`src/rtl/irq_ctl_multi.sv`:
```
// irq_ctl_multi: multi-source interrupt controller for the CPU I/O bus.
// Up to 16 sources, each with its own enable and edge/level mode, software
// set/clear of pending bits, and a lowest-index-first priority vector.
// Optional build macro: IRQ_CTL_MULTI_SYNC_EN inserts a 2-flop synchroniser
// per source ahead of edge detection (adds 2 cycles of input latency).
//
// Bus handshake: a register write is a single-cycle wr pulse with addr/din
// valid in that cycle; reads are combinational from addr, no strobe.
module irq_ctl_multi #(
    parameter int NUM_IRQ = 15,
    parameter int DATA_W  = 16,
    parameter int IDX_W   = 4
) (
    input  logic               clk,
    input  logic               nreset,
    input  logic [NUM_IRQ-1:0] irqs_in,
    input  logic               wr,
    input  logic [1:0]         addr,
    input  logic [DATA_W-1:0]  din,
    output logic [DATA_W-1:0]  dout,
    output logic               irq_assert
);

    localparam logic [1:0] A_PENDING = 2'd0;
    localparam logic [1:0] A_ENABLE  = 2'd1;
    localparam logic [1:0] A_MODE    = 2'd2;
    localparam logic [1:0] A_VECTOR  = 2'd3;

    logic [NUM_IRQ-1:0] r_pending;
    logic [NUM_IRQ-1:0] r_enable;
    logic [NUM_IRQ-1:0] r_mode;
    logic [NUM_IRQ-1:0] r_prev;
    logic               r_irq;

    logic [NUM_IRQ-1:0] w_s;
    logic [NUM_IRQ-1:0] w_edge;
    logic [NUM_IRQ-1:0] w_hw_set;
    logic [NUM_IRQ-1:0] w_sw_set;
    logic [NUM_IRQ-1:0] w_clr;
    logic [NUM_IRQ-1:0] w_din;
    logic [NUM_IRQ-1:0] w_active;
    logic               w_valid;
    logic [IDX_W-1:0]   w_idx;
    logic [DATA_W-1:0]  w_vector;
    logic               w_unused_din;

`ifdef IRQ_CTL_MULTI_SYNC_EN
    logic [NUM_IRQ-1:0] r_sync1;
    logic [NUM_IRQ-1:0] r_sync2;

    // Two-flop synchroniser for sources outside the clk domain.
    always_ff @(posedge clk) begin
        if (!nreset) begin
            r_sync1 <= '0;
            r_sync2 <= '0;
        end else begin
            r_sync1 <= irqs_in;
            r_sync2 <= r_sync1;
        end
    end

    assign w_s = r_sync2;
`else
    assign w_s = irqs_in;
`endif

    // Bits of din above NUM_IRQ have no register behind them.
    assign w_din        = din[NUM_IRQ-1:0];
    assign w_unused_din = ^din;

    assign w_edge   = w_s & ~r_prev;
    assign w_hw_set = (r_mode & w_edge) | (~r_mode & w_s);
    assign w_sw_set = (wr && addr == A_VECTOR)  ? w_din : '0;
    assign w_clr    = (wr && addr == A_PENDING) ? w_din : '0;
    assign w_active = r_pending & r_enable;

    // Register state: prev/pending every cycle, enable/mode on writes.
    // Sets are OR-ed in after the clear so a same-cycle set always wins.
    always_ff @(posedge clk) begin
        if (!nreset) begin
            r_pending <= '0;
            r_enable  <= '0;
            r_mode    <= '1;
            r_prev    <= w_s;
            r_irq     <= 1'b0;
        end else begin
            r_prev    <= w_s;
            r_pending <= (r_pending & ~w_clr) | w_hw_set | w_sw_set;
            r_irq     <= |w_active;
            if (wr && addr == A_ENABLE) begin
                r_enable <= w_din;
            end
            if (wr && addr == A_MODE) begin
                r_mode <= w_din;
            end
        end
    end

    // Priority encoder: scanning high to low leaves the lowest active index.
    always_comb begin
        w_valid = 1'b0;
        w_idx   = '0;
        for (int i = NUM_IRQ - 1; i >= 0; i--) begin
            if (w_active[i]) begin
                w_valid = 1'b1;
                w_idx   = IDX_W'(i);
            end
        end
    end

    // Vector word: valid flag in the top bit, index in the low bits.
    always_comb begin
        w_vector               = '0;
        w_vector[DATA_W-1]     = w_valid;
        w_vector[IDX_W-1:0]    = w_valid ? w_idx : '0;
    end

    // Read mux; unimplemented upper bits are zero-extended.
    always_comb begin
        dout = '0;
        case (addr)
            A_PENDING: dout = DATA_W'(r_pending);
            A_ENABLE:  dout = DATA_W'(r_enable);
            A_MODE:    dout = DATA_W'(r_mode);
            A_VECTOR:  dout = w_vector;
            default:   dout = '0;
        endcase
    end

    assign irq_assert = r_irq;

endmodule

```
`config.mk`:
```
export PLATFORM = asap7
export DESIGN_NAME = irq_ctl_multi
export DESIGN_NICKNAME = d
export VERILOG_FILES = /design/src/rtl/irq_ctl_multi.sv
export SDC_FILE = /design/constraint.sdc
export NUM_CORES = 1
export LEC_CHECK = 0
export CORE_ASPECT_RATIO = 0.8
export CORE_MARGIN = 1.2
export CORE_UTILIZATION = 54
export CORNER = WC
export CTS_CLUSTER_DIAMETER = 40
export DETAILED_ROUTE_END_ITERATION = 8
export DONT_BUFFER_PORTS = 1
export PLACE_DENSITY = 0.8
export SLEW_MARGIN = 20
export SYNTH_ARGS = -nofsm -noshare
export SYNTH_HDL_FRONTEND = slang
export SYNTH_SLANG_ARGS = --single-unit
```
`constraint.sdc`:
```
# times in ps, capacitances in fF
create_clock -name clk -period 1020 [get_ports clk]
set_clock_uncertainty 15 [all_clocks]
set_input_delay 102 -clock clk [delete_from_list [all_inputs] [get_ports clk]]
set_output_delay 102 -clock clk [all_outputs]
set_load 0.5 [all_outputs]
```
==> metrics.cfg, run 1 <==
[run_status]
status = completed

[synth]
yosysWarningCount = 1
netlist_top_cells_count = DFFHQNx1 (61), AO21x1 (47), NAND2x1 (35), OA21x2 (34), BUFx3 (22)
synth.ff_latch_count = 61
synthDistinctLibCells = 30
synthDominantAreaCellType = DFFHQNx1
post_syn_area_per_cell_um2 = 0.135
synth_area_um2 = 45.0
synth_most_common_cell = DFFHQNx1
synth.yosys.seq_area_share_pct = 39.5
post-synth-top-area-fraction_pct = 39.5
dominantRegCellSynth = DFFHQNx1
synth-async-reset-ratio_pct = 0
syn_inst = 334
postSynthNetCount = 370
netlist_top_cells_area = DFFHQNx1 (40%), AO21x1 (9.1%), OA21x2 (7.7%)

[floorplanning]
die-height_um = 10.6
io-pin-count = 53
area_of_the_die_um2 = 133
core_um2 = 79.5
initial_utilization_pct = 56.6
placementRows = 29
die_w_um = 12.6

[worst_setup_path]
critical-path-top-cell-by-count = OA222x2
crit_path_top_delay_cell = DFFHQNx1
cp.arrival_ps = 435
critical_path.startpoint_type = flop
critPathMaxStageDelay_ps = 120
path_delay_family = flip-flops
crit_path_max_fanout = 5
cp-end-kind = output pin
required_ps = 903
timing_worst_setup_path_type = reg -> out
worst-path-buf-inv = 1
path_cells = OA222x2 -> AND3x1 -> OR2x2 -> OA222x2 -> INVx1

[cts]
cts_setup_buffers = 0
worstSkewPairLatency_ps = 94
postCtsResizedCells = 0
cts_made_buffers = 9
clk_pin_slew_worst_paths_ps = 50
cts_tree = built
clkSinkCount = 61
cts_max_path_buffers = 2
cts_max_level = 3
ctsHoldBuffers = 31
clock-root-buffer = BUFx2

[finish]
final_layout_size_suffix_gt1_share_pct = 40.9
antenna-diode-count = 0
area_growth_syn_to_layout_pct = 7.49
finalNetCount = 388

[route]
via_per_inst = 7.61
m4RoutedLength_um = 111
routedLengthm2_um = 340
detailroute.via_count = 3159
number_of_design_rule_violations_left_after_detail_routing = 0
detail-route-antenna-nets = 0
dr.first_iter.drc_count = 82
wl_per_cell_um = 2.12
m3_length_um = 388
finalWirelength_um = 881
drt_first_pass_iters = 4

[timing]
worst_margin_pin_slew_ps = 223
fmax_mhz = 1810
report.final.setup_viol = 0
sum_of_negative_setup_slack_ps = 0
hold_viol = 0
postLayoutSetupSlackWorst_ps = 468
relative_slew_slack_pct = 30.4
timing.final.crit_period_ps = 552
setup_repair_after_global_routing_missed_its_margin = no
slew_viol_final = 0
timing.final.crit_share_pct = 54.1

[pwr]
leakage_nw = 583
vdd_ir_drop_max_uv = 1180
power_density_nw_per_um2 = 2560

[placed_design]
dpl_worst_slack_ps = 516
place.detailed.hpwl_um = 568
gp_congestion = 0.560
io_buf_count = 0

[global_routing]
globalRouteTotalUtil_pct = 8.18
grt_max_degree = 32
grt_remaining_overflow = 0
first_global_vias = 2841
global_route_wire_length_before_repair_um = 1380

[min_path]
holdCritPathClass = in -> reg

[run]
timing.max_cap.violations = 0

cells in the final DEF, fill, tap and decap left out, types with 2 or more instances in the layout:
| cell type | instances |
|---|---|
| BUFx2 | 52 |
| AO21x1 | 47 |
| OA211x2 | 17 |
| OA222x2 | 5 |
| INVx1 | 9 |
| AND3x1 | 3 |
| AOI21x1 | 15 |
| BUFx4f | 3 |
| NOR2x1 | 19 |
| OAI22x1 | 15 |
| AND2x2 | 16 |
| OA21x2 | 34 |
| DFFHQNx1 | 61 |
| NAND2x1 | 35 |
| OA22x2 | 5 |
| OR3x1 | 2 |
| OR2x2 | 5 |
| OAI21x1 | 2 |
routing by layer:
metal / GRT usage, % / vias up / share of wire (%)
M7: 0 / - / 0
M6: 0 / 0 / 0
M5: 3.09 / 0 / 4.5
M4: 3.99 / 39 / 13
M3: 14.7 / 226 / 44
M2: 18.3 / 1688 / 39
M1: - / 1206 / -
state kept, by name, indices dropped and copies added, names as in the netlist:
signal / flops
r_enable: 15
r_mode: 15
r_pending: 15
r_prev: 15
irq_assert: 1
logic make-up (layout without fill, tap and decap cells):
family,Yosys count,count (layout),synth area share (%)
and+or+nand+nor,84,84,16.8
AOI/OAI and AO/OA,144,144,35.6
buffers and inverters,45,68,8.07
DFF,61,61,39.5
worst register-to-register path: stages, from the launching register on:
cell and delay [ps]:
DFFHQNx1 125, OA22x2 67, AND4x1 35, NAND2x1 27, AND2x2 37
path summary, 6_finish.rpt:
path	startpoint	end	slack [ps]	depth (start not counted)
worst max-delay path	r_enable[12]	dout[3]	468	5
worst min-delay path	din[4]	r_pending[4]	8	2
worst max register to register	r_pending[6]	irq_assert	692	4
worst min register to register	r_mode[7]	r_mode[7]	86	2
through the flow:
stage / hold WS (ps) / power, mW / cells / cell area [um^2] / utilization [%]
after detailed placement: 71.1 / 0.0798 / 358 / 43.6 / 54.8
after global routing: 0.00891 / 0.127 / 415 / 48.4 / 60.8
after floorplan: 71.0 / 0.0810 / 334 / 45.0 / -
final: 8.02 / 0.124 / 415 / 48.4 / 60.8
after CTS: 2.99 / 0.123 / 405 / 47.6 / 59.9
after global placement: 71.1 / 0.0795 / 358 / 43.6 / 54.8
power by group:
| part | total, mW | switching, mW | internal [mW] | leakage [nW] |
|---|---|---|---|---|
| logic | 0.0185 | 0.00771 | 0.0104 | 369 |
| clock network | 0.0433 | 0.0203 | 0.0230 | 30.3 |
| registers | 0.0621 | 0.00343 | 0.0585 | 183 |
final cells by class:
cell class | instances | area (um^2)
inverters | 10 | 0.452
multi-input cells | 228 | 23.6
repair buffers | 42 | 3.06
clock buffers | 15 | 1.72
well taps | 58 | 1.69
fillers | 389 | 31.1
clock inverters | 1 | 0.0729
flip-flops and latches | 61 | 17.8
Power figures use the tool's default switching activity.
==> run 2, diff against run 1 <==
- clock period: 1020 -> 530 ps (I/O delays scaled with it)
==> run 2 against run 1 <==
  * Register-to-register slack lost 490 ps
  * Global-route usage grew 0.38 points
  * Sequential cell count is the same
  * Clock power grew 96%
  * Critical path depth is the same
  * Cell count grew 22%
  * Via count grew 10%
  * Die area is the same
  * Design area grew 14%
  * Combinational power grew 150%
  * Routed wire length grew 7.7%
  * Critical endpoint unchanged
==> metrics.cfg, run 2 (synthesized netlist as in run 1, its figures left out) <==
[run_status]
status = completed

[timing]
sum_of_negative_setup_slack_ps = 0
timing.final.crit_share_pct = 95.8
relative_slew_slack_pct = 39.0
report.final.setup_viol = 0
timing.final.crit_period_ps = 508
fmax_mhz = 1970
hold_viol = 0
worst_margin_pin_slew_ps = 195
slew_viol_final = 0
setup_repair_after_global_routing_missed_its_margin = no

[placed_design]
place.detailed.hpwl_um = 573
placed_cells = 360
gp_congestion = 0.571
io_buf_count = 0

[global_routing]
globalRouteTotalUtil_pct = 8.56
first_global_vias = 3107
grt_remaining_overflow = 0
global_route_wire_length_before_repair_um = 1460
grt_max_degree = 47

[worst_setup_path]
cp-end-kind = output pin
critical_path.startpoint_type = flop
r2r_setup_slack_ps = 200
timing.critical_path.to = dout[3]
r2r_end = irq_assert
setup_crit_start = r_pending[12]
cp.arrival_ps = 440
required_ps = 462
crit_path_max_fanout = 5
regToRegStartpoint = r_pending[3]
timing.reg2reg.worst_path_depth = 4
timing_worst_setup_path_type = reg -> out

[route]
dr.first_iter.drc_count = 73
detailroute.via_count = 3489
number_of_design_rule_violations_left_after_detail_routing = 0
top_layer_used = M6
finalWirelength_um = 949
via_per_inst = 6.90
wl_per_cell_um = 1.88
drt_first_pass_iters = 4
m4RoutedLength_um = 103
detail-route-antenna-nets = 0
m3_length_um = 454
routedLengthm2_um = 351

[floorplanning]
die_w_um = 12.6
initial_utilization_pct = 56.6
placementRows = 29
area_of_the_die_um2 = 133
io-pin-count = 53
core_um2 = 79.5
die-height_um = 10.6

[finish]
finalNetCount = 480
register_area_um2 = 17.8
final_layout_size_suffix_gt1_share_pct = 52.9
filler_cell_count = 375
multi_input_area_um2 = 23.6
antenna-diode-count = 0
final-instance-count-excl-fill = 506
most_common_library_cell_in_the_layout_ignoring_fill_and_taps = BUFx2
area_growth_syn_to_layout_pct = 22.7
most_frequent_cells_in_the_layout = BUFx2 (141), DFFHQNx1 (61), AO21x1 (47), NAND2x1 (35), OA21x2 (34)

[min_path]
hold_start = din[10]
holdCritPathClass = in -> reg

[pwr]
vdd_ir_drop_max_uv = 1750
power_density_nw_per_um2 = 4520
leakage_nw = 701

[cts]
cts_tree = built
cts_max_level = 3
clkSinkCount = 61
clock-root-buffer = BUFx2
clk_pin_slew_worst_paths_ps = 51
cts_max_path_buffers = 2
worstSkewPairLatency_ps = 96
cts_setup_buffers = 0
cts_made_buffers = 9
ctsHoldBuffers = 101

[run]
timing.max_cap.violations = 0

==> run 2: worst min path at each step <==
stage                               end  slack [ps]  cells past startpoint
after floorplan               r_prev[0]          22                      0
after global placement       r_prev[12]          22                      0
after detailed placement      r_prev[2]          22                      0
after CTS                     r_prev[1]         -60                      1
after global routing      r_pending[10]           9                      4
final                     r_pending[10]          17                      4
==> run 2: where the power goes <==
| group | leakage [nW] | switching (mW) | internal [mW] |
|---|---|---|---|
| clock | 31.7 | 0.0385 | 0.0463 |
| combinational | 486 | 0.0188 | 0.0263 |
| sequential | 183 | 0.00665 | 0.113 |
==> run 2: routing by layer <==
metal  track usage [%]  vias to the layer above
M1                   -                     1389
M2                18.5                     1842
M3                16.5                      215
M4                3.87                       41
M5                2.94                        2
M6                   0                        0
M7                   0                        -
==> run 2: per-stage QoR <==
stage / utilization (%) / total power, mW / hold slack, ps / instance area, um^2 / worst slack [ps]
floorplan: - / 0.155 / 22.0 / 45.0 / 159
global placement: 55.1 / 0.153 / 22.1 / 43.8 / 141
detailed placement: 55.1 / 0.153 / 22.1 / 43.8 / 138
CTS: 66.7 / 0.246 / -60.2 / 53.0 / 24.4
global route: 69.5 / 0.256 / 9.03 / 55.2 / 3.46
finish: 69.5 / 0.250 / 16.6 / 55.2 / 22.1
==> run 2: worst max-delay path: stages, from the launching register on <==
cell,delay [ps]
DFFHQNx1,118
OA222x2,71
AND3x1,53
OR2x2,39
OA222x2,49
INVx1,14
==> run 2: final cells by class <==
cell class | count | share of cell area, %
multi-input combinational | 228 | 42.7
sequential | 61 | 32.2
timing repair buffer | 134 | 18.0
clock buffer | 14 | 3.14
tap | 58 | 3.06
inverter | 10 | 0.818
clock inverter | 1 | 0.132
==> run 3, diff against run 2 <==
- CELL_PAD_IN_SITES_DETAIL_PLACEMENT: unset -> 0
- CELL_PAD_IN_SITES_GLOBAL_PLACEMENT: unset -> 2
- CORE_UTILIZATION: 54 -> 41
- PLACE_DENSITY: 0.8 -> 0.89
==> run 3 against run 2 <==
  * Largest cell class unchanged
  * Core utilization down 20 points
  * Global-route usage shrank 1.2 points
  * Clock power fell by 8.3%
  * Design area down 4.6%
  * Via count decreased by 5.7%
  * Critical endpoint unchanged
  * Fmax increased by 3.8%
==> metrics.cfg, run 3 (synthesized netlist as in run 1, its figures left out) <==
[timing]
sum_of_negative_setup_slack_ps = 0
report.final.setup_viol = 0
setup_repair_after_global_routing_missed_its_margin = no
slew_viol_final = 0
hold_viol = 0
timing.final.crit_share_pct = 92.3
fmax_mhz = 2040
worst_margin_pin_slew_ps = 194
relative_slew_slack_pct = 39.3
timing.final.crit_period_ps = 489

[placed_design]
gp_congestion = 0.525
place.detailed.hpwl_um = 614
io_buf_count = 0

[pwr]
share_comb_of_total_power_pct = 17.4
report.power.total_uw = 240
power_density_nw_per_um2 = 4540
intPower_uw = 178
p_seq_share_pct = 50.1
vdd_ir_drop_max_uv = 1240
sw_frac_of_total_pct = 25.5
leakage_nw = 642
power.share.clock_pct = 32.5
total_switching_power_uw = 61.1

[floorplanning]
die_w_um = 14.1
core_um2 = 107
placementRows = 34
io-pin-count = 53
area_of_the_die_um2 = 166
initial_utilization_pct = 42.0
die-height_um = 11.8

[worst_setup_path]
critical-path-top-cell-by-count = OA222x2
crit_path_max_fanout = 5
critical_path.startpoint_type = flop
critPathMaxStageDelay_ps = 111
crit_path_top_delay_cell = DFFHQNx1
required_ps = 462
cp.arrival_ps = 421
path_cells = OA222x2 -> AND3x1 -> OR2x2 -> OA222x2 -> INVx1
cp-end-kind = output pin
timing_worst_setup_path_type = reg -> out

[cts]
clock-root-buffer = BUFx4
worstSkewPairLatency_ps = 89
cts_max_path_buffers = 2
clkSinkCount = 61
cts_setup_buffers = 0
cts_max_level = 3
clk_pin_slew_worst_paths_ps = 30
cts_tree = built
cts_made_buffers = 9

[route]
finalWirelength_um = 964
via_per_inst = 6.84
m3_length_um = 438
number_of_design_rule_violations_left_after_detail_routing = 0
m4RoutedLength_um = 83
detail-route-antenna-nets = 0
detailroute.via_count = 3291
dr.first_iter.drc_count = 51
drt_first_pass_iters = 4
routedLengthm2_um = 405
wl_per_cell_um = 2.00

[global_routing]
first_global_vias = 3129
globalRouteTotalUtil_pct = 7.38
grt_remaining_overflow = 0
global_route_wire_length_before_repair_um = 1530
grt_max_degree = 47

[finish]
filler_cell_count = 544
multi_input_area_um2 = 23.6
final_layout_size_suffix_gt1_share_pct = 48.9
register_area_um2 = 17.8
antenna-diode-count = 0
most_frequent_cells_in_the_layout = BUFx2 (100), DFFHQNx1 (61), AO21x1 (47), NAND2x1 (35), OA21x2 (34)
finalNetCount = 445
area_growth_syn_to_layout_pct = 17.1
most_common_library_cell_in_the_layout_ignoring_fill_and_taps = BUFx2

[min_path]
holdCritPathClass = in -> reg

[run]
timing.max_cap.violations = 0

[run_status]
status = completed

-- run 3: worst paths after layout --
| path | startpoint | slack (ps) | endpoint | cells after the start |
|---|---|---|---|---|
| setup / recovery | r_pending[12] | 41 | dout[3] | 5 |
| hold / removal | din[2] | 4 | r_pending[2] | 3 |
| setup reg to reg | r_pending[3] | 212 | irq_assert | 4 |
| hold reg to reg | r_pending[14] | 106 | r_pending[14] | 2 |
-- run 3: layer usage --
layer	vias up	track usage, %	part of all wire, %
M2	1778	16.4	42
M3	154	14.0	45
M6	0	0	0
M4	40	2.89	8.6
M5	0	2.75	3.8
M1	1319	-	-
M7	-	0	0
-- run 3: final cells by class --
class	count	share of cell area, %
multi-input cells	228	44.7
clock buffers	15	3.07
inverters	10	0.858
repair buffers	99	13.8
flip-flops and latches	61	33.7
well taps	68	3.76
-- run 3: per-stage QoR --
| step | instance area (um^2) | setup WS (ps) | util (%) | hold slack, ps | std cells |
|---|---|---|---|---|---|
| after CTS | 52.3 | 36.7 | 48.8 | 0.373 | 475 |
| after detailed placement | 44.0 | 139 | 41.1 | 22.1 | 370 |
| after floorplan | 45.0 | 159 | - | 22.0 | 334 |
| after global placement | 44.0 | 139 | 41.1 | 22.1 | 370 |
| after global routing | 52.7 | 24.3 | 49.2 | 0.203 | 481 |
| final | 52.7 | 40.7 | 49.2 | 4.38 | 481 |
-- run 3: power by group through the flow --
stage,Clock (mW),Sequential (mW),Combinational (mW)
after floorplan,0,0.122,0.0333
after global placement,0,0.123,0.0296
after detailed placement,0,0.123,0.0300
after CTS,0.0789,0.120,0.0413
after global routing,0.0821,0.120,0.0442
final,0.0778,0.120,0.0418
-- run 3: what timing repair did --
| item | CTS | global route |
|---|---|---|
| endpoints found under the hold margin | 61 | 5 |
| endpoints found under the setup margin | 0 | 0 |
| hold buffers | 90 | 6 |
-- run 3: critical path, delay by kind of cell, from the launching register on --
family | cells | cell delay (ps)
AOI/OAI and AO/OA | 2 | 119
DFF | 1 | 111
and+or+nand+nor | 2 | 88
buffers and inverters | 1 | 13
